$ cat src/rtl/pulse_sched.sv
// pulse_sched: four-requester pulse scheduler.
//
// Each requester i has a button-level trigger trig[i]. A 1->0 transition
// latches in<i> and marks the request pending. A round-robin arbiter issues
// one single-cycle pulse per pending request. Optionally, GAP forced idle
// cycles follow each pulse.
//
// Ports
//   clk      : clock, all state updates on rising edge
//   reset    : synchronous, active-high reset
//   trig     : per-requester trigger levels (bit i = requester i)
//   in0..in3 : requester values, captured on that trigger's falling edge
//   out      : granted value during the pulse cycle, 0 otherwise
//   valid    : high for exactly one clock per issued pulse
//   gnt      : index of the granted requester while valid=1, 0 otherwise
//   pending  : per-requester request-pending flags
//   ovf      : sticky, a pending request was overwritten before service
module pulse_sched #(
    parameter int N   = 8,
    parameter int GAP = 0
) (
    input  logic         clk,
    input  logic         reset,
    input  logic [3:0]   trig,
    input  logic [N-1:0] in0,
    input  logic [N-1:0] in1,
    input  logic [N-1:0] in2,
    input  logic [N-1:0] in3,
    output logic [N-1:0] out,
    output logic         valid,
    output logic [1:0]   gnt,
    output logic [3:0]   pending,
    output logic         ovf
);

    typedef enum logic {
        IDLE,
        HOLD
    } state_t;

    localparam logic [3:0] GAP_CNT = 4'(GAP);

    state_t       state_reg, state_next;
    logic [3:0]   cnt_reg, cnt_next;
    logic [1:0]   ptr_reg, ptr_next;
    logic [3:0]   prv_reg;
    logic [3:0]   pend_reg, pend_next;
    logic [N-1:0] val_reg [4];
    logic [N-1:0] val_next [4];
    logic [N-1:0] out_reg, out_next;
    logic         valid_reg, valid_next;
    logic [1:0]   gnt_reg, gnt_next;
    logic         ovf_reg, ovf_next;

    logic [N-1:0] in_arr [4];
    logic [3:0]   fall;
    logic         found;
    logic [1:0]   g_idx;

    assign in_arr[0] = in0;
    assign in_arr[1] = in1;
    assign in_arr[2] = in2;
    assign in_arr[3] = in3;

    assign fall = prv_reg & ~trig;

    // Round-robin search starting at ptr_reg. Iterating from the farthest
    // offset down lets the nearest pending requester win.
    always_comb begin
        logic [1:0] idx;
        found = 1'b0;
        g_idx = ptr_reg;
        for (int k = 3; k >= 0; k--) begin
            idx = ptr_reg + 2'(k);
            if (pend_reg[idx]) begin
                found = 1'b1;
                g_idx = idx;
            end
        end
    end

    always_ff @(posedge clk) begin
        if (reset) begin
            state_reg <= IDLE;
            cnt_reg   <= '0;
            ptr_reg   <= '0;
            prv_reg   <= '0;
            pend_reg  <= '0;
            out_reg   <= '0;
            valid_reg <= 1'b0;
            gnt_reg   <= '0;
            ovf_reg   <= 1'b0;
            for (int i = 0; i < 4; i++) begin
                val_reg[i] <= '0;
            end
        end else begin
            state_reg <= state_next;
            cnt_reg   <= cnt_next;
            ptr_reg   <= ptr_next;
            prv_reg   <= trig;
            pend_reg  <= pend_next;
            out_reg   <= out_next;
            valid_reg <= valid_next;
            gnt_reg   <= gnt_next;
            ovf_reg   <= ovf_next;
            for (int i = 0; i < 4; i++) begin
                val_reg[i] <= val_next[i];
            end
        end
    end

    always_comb begin
        state_next = state_reg;
        cnt_next   = cnt_reg;
        ptr_next   = ptr_reg;
        pend_next  = pend_reg;
        val_next   = val_reg;
        out_next   = '0;
        valid_next = 1'b0;
        gnt_next   = '0;
        ovf_next   = ovf_reg;

        case (state_reg)
            IDLE: begin
                if (found) begin
                    out_next        = val_reg[g_idx];
                    gnt_next        = g_idx;
                    valid_next      = 1'b1;
                    pend_next[g_idx] = 1'b0;
                    ptr_next        = g_idx + 2'd1;
                    if (GAP != 0) begin
                        state_next = HOLD;
                        cnt_next   = GAP_CNT;
                    end
                end
            end
            HOLD: begin
                // Leaving at cnt=1 yields exactly GAP idle cycles between pulses.
                if (cnt_reg <= 4'd1) begin
                    state_next = IDLE;
                    cnt_next   = '0;
                end else begin
                    cnt_next = cnt_reg - 4'd1;
                end
            end
            default: begin
                state_next = IDLE;
                cnt_next   = '0;
            end
        endcase

        // Capture happens after the grant clears its bit. A new edge on the
        // requester being served therefore re-arms it without flagging ovf.
        for (int i = 0; i < 4; i++) begin
            if (fall[i]) begin
                if (pend_next[i]) begin
                    ovf_next = 1'b1;
                end
                pend_next[i] = 1'b1;
                val_next[i]  = in_arr[i];
            end
        end
    end

    assign out     = out_reg;
    assign valid   = valid_reg;
    assign gnt     = gnt_reg;
    assign pending = pend_reg;
    assign ovf     = ovf_reg;

endmodule

$ cat config.mk
export PLATFORM = ihp-sg13g2
export DESIGN_NAME = pulse_sched
export DESIGN_NICKNAME = d
export VERILOG_FILES = /design/src/rtl/pulse_sched.sv
export SDC_FILE = /design/constraint.sdc
export NUM_CORES = 1
export LEC_CHECK = 0
export BUFFER_PORTS_ARGS = -buffer_cell sg13g2_buf_2
export CORE_ASPECT_RATIO = 1.25
export CORE_MARGIN = 20
export CORE_UTILIZATION = 45
export DETAILED_ROUTE_END_ITERATION = 7
export GPL_ROUTABILITY_DRIVEN = 0
export HOLD_SLACK_MARGIN = 0.03
export PLACE_DENSITY = 0.79
export SLEW_MARGIN = 20
export SYNTH_ARGS = -nofsm -noshare
export SYNTH_HDL_FRONTEND = slang
export SYNTH_SLANG_ARGS = --single-unit
$ cat constraint.sdc
create_clock -name clk -period 1.5 [get_ports clk]
set_clock_uncertainty 0.05 [all_clocks]
set_input_delay 0.225 -clock clk [delete_from_list [all_inputs] [get_ports clk]]
set_output_delay 0.225 -clock clk [all_outputs]
set_load 0.005 [all_outputs]
After elaboration in Yosys (flattened, before gate mapping). Cells that the tools add are included.

Logic and storage cells: 76. Output and inout bits: 16. Bits of input ports: 38. Bits in registers: 59.

$lt $le $gt $ge: 8. Mux-type cells: 38. Bitwise gates (word level): 7. Reduce and logical (&&, ||, !) cells: 5. Add/subtract/negate cells: 5.

Operator list (count): $mux 1 (23); $bmux 8 s2 (1); $mux 8 (2); $lt 2x3->1 const B (5); $mux 4 (3); $and 4x4->4 (2); $bmux 1 s2 (4); $mux 2 (4); $not 4->4 (2); $add 2x1->2 const B (2); $add 2x2->2 const B (2); $le 4x1->1 const B (1); $reduce_or 2->1 (2); $sub 4x1->4 const B (1); $ge 3x3->1 const B (1); $not 2->3 (1); $reduce_or 3->1 (1); $demux 1 s2 (1); $ge 2x1->1 const B (1); $not 1->1 (2); $reduce_and 2->1 (1); $logic_and 1x1->1 (1).

Depth between registers and ports, before layout. Gate-level depths: netlist of the first run.

Word-level depth: 23. Mapped depth: 8. Mapped depth without buffers: 6.

Worst setup path after synthesis of the first run. OpenSTA, ideal clock, no wires.

Path type: reg-to-reg. From: register pend_reg[0], in the netlist pending[0]. To: register out_reg[0], in the netlist out[0]. Library setup time: 117 ps. Arrival: 960 ps. Setup slack: 373 ps. Buffers on the path: 2. Required time: 1333 ps. Clock period less this slack: 1127 ps. Stages on the path, launching flop included: 8. Cell sequence: dfrbpq_1 > nor2_2 > a21oi_2 > nor3_2 > buf_8 > buf_16 > mux4_1 > and2_1.

Longest elaborated chain between the ends: 10. Elaborated cells between the ends (all ways): 22. Those cells by class: 19 x mux; 2 x bitwise; 1 x reduce/logical.

RTL lines: from (decl) (line 47) `logic [3:0] pend_reg, pend_next;`; from (signal assigned) (line 101) `pend_reg <= pend_next;`; $bmux 1 s2 (line 75) `if (pend_reg[idx]) begin`; $mux 1 (implied by the code) (line 75); $mux 2 (4 in series) (line 75); $not 2->3 (implied by the code) (line 126) `out_next = val_reg[g_idx];`; $bmux 8 s2 (line 126); $mux 8 (implied by the code) (2 in series) (line 126); to (signal assigned) (line 102) `out_reg <= out_next;`; to (decl) (line 50) `logic [N-1:0] out_reg, out_next;`.

Several ways; a longest one is shown, not always the timed one. The select of a mux whose other input is x is not followed. A chain may end at the register's enable or synchronous reset.

Final worst setup path of the first run.
From: register pend_reg[2], in the netlist pending[2]. To: register out_reg[4], in the netlist out[4].

Same word-level chain as after synthesis.

==> results of run 1 <==
==> layout by cell type (no fill, tap or decap), types with 2 or more instances in the layout <==
cell	Yosys	routed
sg13g2_dlygate4sd3_1	0	37
sg13g2_nand2b_1	10	10
sg13g2_nand4_1	2	2
sg13g2_a21oi_2	4	4
sg13g2_inv_1	5	10
sg13g2_nand2_1	70	70
sg13g2_a21o_1	3	3
sg13g2_dfrbpq_1	59	59
sg13g2_or2_1	3	3
sg13g2_buf_1	8	16
sg13g2_tiehi	1	59
sg13g2_nor2_1	10	10
sg13g2_nor3_1	6	6
sg13g2_buf_2	0	55
sg13g2_buf_8	2	16
sg13g2_o21ai_1	3	3
sg13g2_mux4_1	8	8
sg13g2_and2_1	10	10
sg13g2_nor2b_1	9	9
sg13g2_and3_1	2	2
sg13g2_a21oi_1	43	43
==> final cells by class <==
cell class                      instances  area, sq um
Fill cell                             523         3760
Sequential cell                        59         2890
Tie cell                               59          428
Inverter                                5         27.2
Clock buffer                           17          392
Timing Repair Buffer                  108         1220
Clock inverter                          5         27.2
Multi-Input combinational cell        192         1930
==> path summary, 6_finish.rpt <==
check | endpoint | depth (start not counted)
min | pending[3]$_SDFF_PP0_ | 3
max reg2reg | out[4]$_SDFF_PP0_ | 6
max | out[4]$_SDFF_PP0_ | 6
min reg2reg | val_reg[8]$_SDFFE_PP0P_ | 2
==> per-stage QoR <==
stage | hold WS [ps] | setup slack, ps | instances
6_report | 118 | 171 | 445
2_1_floorplan | 226 | 373 | 326
3_3_place_gp | 235 | 265 | 386
5_1_grt | 115 | 91.9 | 445
4_1_cts | 107 | 206 | 445
3_5_place_dp | 240 | 207 | 386
==> cell families (layout without fill, tap and decap cells) <==
| kind of cell | Yosys count | in the layout |
|---|---|---|
| flip-flops | 59 | 59 |
| AO/OA/AOI/OAI | 54 | 54 |
| buffers and inverters | 16 | 135 |
| AND/OR/NAND/NOR | 128 | 128 |
| XOR/XNOR | 1 | 1 |
| multiplexers | 9 | 9 |
| other | 1 | 59 |
==> metal layers <==
layer	vias to the layer above	share of wire [%]	GRT usage, %
Metal4	2	4.3	0.683
Metal5	-	0.030	0
Metal3	78	39	9.50
Metal2	1013	57	18.8
Metal1	1250	-	-
==> worst register-to-register path, stage by stage, from the launching register on <==
cell and delay [ps]:
sg13g2_dfrbpq_1 270, sg13g2_or3_1 120, sg13g2_nand4_1 170, sg13g2_nand2_1 170
sg13g2_buf_2 190, sg13g2_mux4_1 160, sg13g2_and2_1 80
==> power groups by stage <==
stage                     clock network, mW  registers (mW)  logic [mW]
after global placement                    0            2.25       0.378
after CTS                              1.29            2.23       0.445
after floorplan                           0            2.24       0.331
after global routing                   1.36            2.24       0.486
final                                  1.27            2.23       0.452
after detailed placement                  0            2.25       0.385
==> impl_results.rst, run 1 <==
.. list-table::
   :header-rows: 1

   * - Metric
     - Value
   * - Wire length of the first global-routing pass
     - 15.6 mm
   * - Overall via count from detail_route
     - 2343
   * - Clock edge transition at the registers on the reported setup and hold paths
     - 30 ps
   * - Initial antenna violation count
     - 0
   * - CP Data Required Time
     - 1670 ps
   * - Worst hold path class
     - input pin to flop
   * - Crit Path Class
     - flop to flop
   * - Internal portion of total power
     - 3.28 mW
   * - Iteration-0 DRC count of the detailed router
     - 157
   * - Main combinational cell family by area after synthesis
     - simple AND/OR/NAND/NOR gates
   * - Synth area leader
     - sg13g2_dfrbpq_1
   * - Area fraction in compound gates after synthesis
     - 10.6%
   * - Site row count
     - 30
   * - Combinational share of power
     - 11.4%
   * - Total global routing overflow
     - 0
   * - Maximum number of pins on one net before global-route repair
     - 17
   * - Normalized max-slew margin
     - 87.8%
   * - Minimum period implied by the final worst setup slack
     - 1330 ps
   * - Antenna Nets Post-Route
     - 0
   * - Post-Route WL
     - 10.0 mm
   * - TritonCTS buffer count
     - 17
   * - Antenna fix cells
     - 0
   * - Unrepaired setup endpoints after global routing
     - no
   * - Share of the synthesized area in the top cell type
     - 57.8%
   * - Critical path cell sequence
     - or3_1, nand4_1, nand2_1, buf_2, mux4_1, and2_1
   * - Amount of wire on Metal3 after detailed routing
     - 3.91 mm
   * - Largest register FFs
     - 32
   * - Worst VDD drop
     - 5.69 mV
   * - Buffers inserted during post-CTS setup optimization
     - 0
   * - Number of global-route vias before repair
     - 2431
   * - Via-to-Cell Ratio
     - 5.27
   * - Post-synthesis average cell area
     - 18.7 sq um
   * - Hold buffers post-CTS
     - 37
   * - Critical-path cell with the highest stage delay
     - sg13g2_dfrbpq_1
   * - Register bit total from synthesis
     - 59
   * - Gr usage total
     - 6.91%
   * - Sequential fraction of the synthesis area
     - 57.8%
   * - Hold violation count in the final report
     - 0
   * - Clock network latency to the later pin of the worst-skew pair
     - 330 ps
   * - Cell chosen for the clock root
     - sg13g2_buf_4
   * - Number of distinct standard cells referenced by the synthesized netlist
     - 29
   * - List of most frequent post-synthesis cells
     - sg13g2_nand2_1, sg13g2_dfrbpq_1, sg13g2_a21oi_1
   * - Most instantiated flip-flop cell in the synthesis netlist
     - sg13g2_dfrbpq_1
   * - Pwr Total
     - 3.95 mW
   * - Start point of the worst min-delay path
     - trig[3]
   * - Core box area
     - 10700 sq um
   * - Count of port buffers added during placement
     - 53
   * - Cell type group with the largest total delay on the critical path
     - simple AND/OR/NAND/NOR gates
   * - Cell area after technology mapping
     - 5000 sq um
   * - Critical path peak fanout
     - 8
   * - Die Span X
     - 134 um
   * - CTS HTree Levels
     - 4
   * - Beginning of the worst register-to-register path
     - pending[2]$_SDFF_PP0_
   * - Worst reg2reg setup slack
     - 170 ps
   * - Number of tap cells added at floorplan
     - 0
   * - Fraction of synthesized area in multiplexers
     - 6.46%
   * - Number of placed I/O pins
     - 54
   * - Critical path buffer and inverter count
     - 1
   * - Share of the clock period used by the worst path
     - 88.6%
   * - Leakage component of the power
     - 282 nW
   * - Number of warnings printed during yosys synthesis
     - 1
   * - Area share of and/or/nand/nor cells after synthesis
     - 21.2%
   * - Total of cells resized after clock tree synthesis
     - 0
   * - Final instance area
     - 6910 sq um
   * - Remaining design rule violation count
     - 0
   * - Critical path startpoint category
     - flop
   * - CP Capture Type
     - flop
   * - Psw
     - 0.668 mW
   * - Arrival time of data at the critical path endpoint
     - 1500 ps
   * - Instance count of the mapped netlist
     - 268
   * - Post-route Metal2 wirelength
     - 5.68 mm
   * - Fraction of power spent switching nets
     - 16.9%
   * - Result of the run
     - finished with violations
   * - Average detailed-routed wire length per instance
     - 22.5 um
   * - DPL Wire Length
     - 7.38 mm
   * - Share of final-layout standard cells stronger than drive strength 1
     - 18.0%
   * - Total negative slack
     - 0 ps
   * - Slowest cell delay on critical path
     - 270 ps
   * - Maximum frequency from static timing analysis
     - 0.752 GHz
   * - Most common cell in the netlist
     - sg13g2_nand2_1
   * - TritonCTS clock tree
     - built
   * - Share of power burned in the clock network
     - 32.1%
   * - CTS Sinks
     - 59
   * - Share of total power in sequential cells
     - 56.5%
   * - Layout Utilization
     - 64.8%
   * - Die Outline Area
     - 21200 sq um
   * - Top cells by area, synth
     - sg13g2_dfrbpq_1, sg13g2_nand2_1, sg13g2_a21oi_1
   * - Worst setup path start
     - pending[2]$_SDFF_PP0_
   * - Layout Area Growth over Synthesis
     - 38.2%
   * - Buffers from clock root to sink, at most
     - 2
   * - Setup violators final
     - 0
   * - Actual slew at the worst max-slew pin
     - 305 ps
   * - Count of pins over their slew limit
     - 0
   * - Fin nets
     - 480
   * - Violated checks
     - fanout limit
   * - Die Span Y
     - 158 um
   * - Initial Util
     - 46.9%
   * - Max-cap violations
     - 0
   * - Total Metal4 wirelength after detailed routing
     - 431 um
   * - Number of max-fanout violations in the final report
     - 1
   * - Number of optimization iterations in the first detailed-route pass
     - 4
   * - Xor-xnor portion of the synthesized cell area
     - 0.290%
   * - Area after DPL
     - 5890 sq um
   * - Power Density
     - 572 nW/um^2
No activity file was read; power rests on OpenSTA's default activity.
==> run 2, diff against run 1 <==
RECOVER_POWER = 25   (was default)
==> run 2 against run 1 <==
Fmax grew 0.51%. The run still ends with fanout limit unresolved. Final cell count is the same. Design area shrank 0.34%. Critical path type unchanged. Largest power group unchanged. Total power shrank 0.12%. Sequential share of layout area grew 0.14 points. Wire length shrank 0.51%. Count of clock-buffer cells in the layout is the same. First-iteration DRC count shrank 3.8%. Global-route usage is the same. Highest routed layer unchanged. Setup slack gained 6.7 ps. Die area is the same. Flip-flop and latch count is the same.
==> impl_results.rst, run 2 (synthesis gave the netlist of run 1 again) <==
.. list-table::
   :header-rows: 1

   * - Metric
     - Value
   * - Result of the run
     - finished with violations
   * - Violated checks
     - fanout limit
   * - Number of placed I/O pins
     - 54 (unchanged)
   * - Antenna fix cells
     - 0 (unchanged)
   * - Clock network latency to the later pin of the worst-skew pair
     - 330 ps (about the same)
   * - Die Outline Area
     - 21200 sq um (unchanged)
   * - Critical-path cell with the highest stage delay
     - sg13g2_dfrbpq_1
   * - Layout Area Growth over Synthesis
     - 37.7%
   * - Critical path cell sequence
     - or3_1, nand4_1, nand2_1, buf_2, mux4_1, and2_1
   * - Share of the clock period used by the worst path
     - 88.2% (-0.45 points)
   * - Share of power burned in the clock network
     - 32.1% (about the same)
   * - Leading cell type in the layout, fill and taps excluded
     - sg13g2_nand2_1
   * - Normalized max-slew margin
     - 87.8% (unchanged)
   * - Unrepaired setup endpoints after global routing
     - no
   * - Combinational share of power
     - 11.4% (about the same)
   * - Count of port buffers added during placement
     - 53 (unchanged)
   * - Amount of wire on Metal3 after detailed routing
     - 3.90 mm (-0.18%)
   * - Average detailed-routed wire length per instance
     - 22.4 um (-0.51%)
   * - Overall via count from detail_route
     - 2351 (+0.34%)
   * - Minimum period implied by the final worst setup slack
     - 1320 ps (-6.73 ps)
   * - Commonest cells after routing, fill and taps aside
     - sg13g2_nand2_1, sg13g2_dfrbpq_1, sg13g2_tiehi
   * - Psw
     - 0.666 mW (-0.29%)
   * - CTS Sinks
     - 59 (unchanged)
   * - Number of tap cells added at floorplan
     - 0 (unchanged)
   * - Worst VDD drop
     - 5.71 mV (+0.31%)
   * - Share of total power in sequential cells
     - 56.5% (about the same)
   * - Clock edge transition at the registers on the reported setup and hold paths
     - 30 ps (about the same)
   * - Iteration-0 DRC count of the detailed router
     - 151 (-3.8%)
   * - Post-Route WL
     - 9.98 mm (-0.51%)
   * - Fin nets
     - 480 (unchanged)
   * - Hold violation count in the final report
     - 0 (unchanged)
   * - Count of pins over their slew limit
     - 0 (unchanged)
   * - Buffers inserted during post-CTS setup optimization
     - 0 (unchanged)
   * - Maximum number of pins on one net before global-route repair
     - 17 (unchanged)
   * - CP Data Required Time
     - 1670 ps (about the same)
   * - CTS HTree Levels
     - 4 (unchanged)
   * - CP Capture Type
     - flop
   * - Total Metal4 wirelength after detailed routing
     - 556 um (+29%)
   * - Critical path peak fanout
     - 8 (unchanged)
   * - Initial antenna violation count
     - 0 (unchanged)
   * - Die Span Y
     - 158 um (unchanged)
   * - Arrival time of data at the critical path endpoint
     - 1490 ps (about the same)
   * - Power Density
     - 573 nW/um^2 (+0.23%)
   * - Site row count
     - 30 (unchanged)
   * - Die Span X
     - 134 um (unchanged)
   * - Share of final-layout standard cells stronger than drive strength 1
     - 15.1% (-2.9 points)
   * - Buffers from clock root to sink, at most
     - 2 (unchanged)
   * - Max-cap violations
     - 0 (unchanged)
   * - Fraction of power spent switching nets
     - 16.9% (-0.030 points)
   * - Wire length of the first global-routing pass
     - 15.6 mm (unchanged)
   * - Core box area
     - 10700 sq um (unchanged)
   * - Remaining design rule violation count
     - 0 (unchanged)
   * - Total global routing overflow
     - 0 (unchanged)
   * - Antenna Nets Post-Route
     - 0 (unchanged)
   * - Initial Util
     - 46.9% (unchanged)
   * - Gr usage total
     - 6.91% (unchanged)
   * - Largest register FFs
     - 32 (unchanged)
   * - Leakage component of the power
     - 281 nW (-0.26%)
   * - TritonCTS buffer count
     - 17 (unchanged)
   * - Internal portion of total power
     - 3.28 mW (about the same)
   * - Setup violators final
     - 0 (unchanged)
   * - Maximum frequency from static timing analysis
     - 0.756 GHz (+0.51%)
   * - Slowest cell delay on critical path
     - 270 ps (about the same)
   * - Via-to-Cell Ratio
     - 5.28 (+0.34%)
   * - Post-route Metal2 wirelength
     - 5.51 mm (-3.0%)
   * - Crit Path Class
     - flop to flop
   * - Actual slew at the worst max-slew pin
     - 305 ps (unchanged)
   * - Number of global-route vias before repair
     - 2431 (unchanged)
   * - Number of optimization iterations in the first detailed-route pass
     - 4 (unchanged)
   * - Critical path startpoint category
     - flop
   * - Total negative slack
     - 0 ps (unchanged)
   * - DPL Wire Length
     - 7.38 mm (unchanged)
   * - Cell chosen for the clock root
     - sg13g2_buf_4
   * - Pwr Total
     - 3.95 mW (-0.12%)
   * - Number of max-fanout violations in the final report
     - 1 (unchanged)
   * - Worst hold path class
     - input pin to flop
   * - TritonCTS clock tree
     - built
[run 2: layout make-up]
class	instances	area, sq um
sequential	59	2890
tie	59	428
multi-input combinational	192	1930
clock buffer	17	392
timing repair buffer	108	1200
inverter	5	27.2
fill	529	3780
clock inverter	5	27.2
[run 2: critical path: cells and delay by family (launching register included)]
family	cells	cell delay, ps
buf+inv	1	180
flops	1	270
mux	1	160
simple gates	4	540
[run 2: metrics by stage]
stage | worst slack, ps | cell area, sq um | instances | utilization, % | hold slack (ps)
after floorplan | 373 | 5420 | 326 | - | 226
after global placement | 265 | 5890 | 386 | 55.2 | 235
after detailed placement | 207 | 5890 | 386 | 55.2 | 240
after CTS | 206 | 6910 | 445 | 64.8 | 107
after global routing | 91.9 | 6890 | 445 | 64.6 | 115
final | 178 | 6890 | 445 | 64.6 | 123
[run 2: final timing paths]
kind                      startpoint                      end  slack [ps]  depth (start not counted)
min                          trig[3]    pending[3]$_SDFF_PP0_         120                          3
min reg2reg  val_reg[8]$_SDFFE_PP0P_  val_reg[8]$_SDFFE_PP0P_         250                          2
max            pending[2]$_SDFF_PP0_        out[4]$_SDFF_PP0_         180                          6
max reg2reg    pending[2]$_SDFF_PP0_        out[4]$_SDFF_PP0_         180                          6
[run 2: repair_timing]
action / CTS / global route
gates resized for setup: 0 / 0
hold buffers: 37 / 0
hold endpoints to repair: 36 / 0
setup endpoints to repair: 0 / 0
[run 2: power by group through the flow]
| stage | registers, mW | logic, mW | clock network, mW |
|---|---|---|---|
| 2_1_floorplan | 2.24 | 0.331 | 0 |
| 3_3_place_gp | 2.25 | 0.378 | 0 |
| 3_5_place_dp | 2.25 | 0.385 | 0 |
| 4_1_cts | 2.23 | 0.445 | 1.29 |
| 5_1_grt | 2.24 | 0.484 | 1.36 |
| 6_report | 2.23 | 0.448 | 1.27 |
[run 2: layer usage]
layer / global-route usage [%] / share of wire, % / up-vias
Metal2: 18.8 / 55 / 1000
Metal3: 9.50 / 39 / 96
Metal5: 0 / 0.060 / -
Metal4: 0.683 / 5.6 / 4
Metal1: - / - / 1251
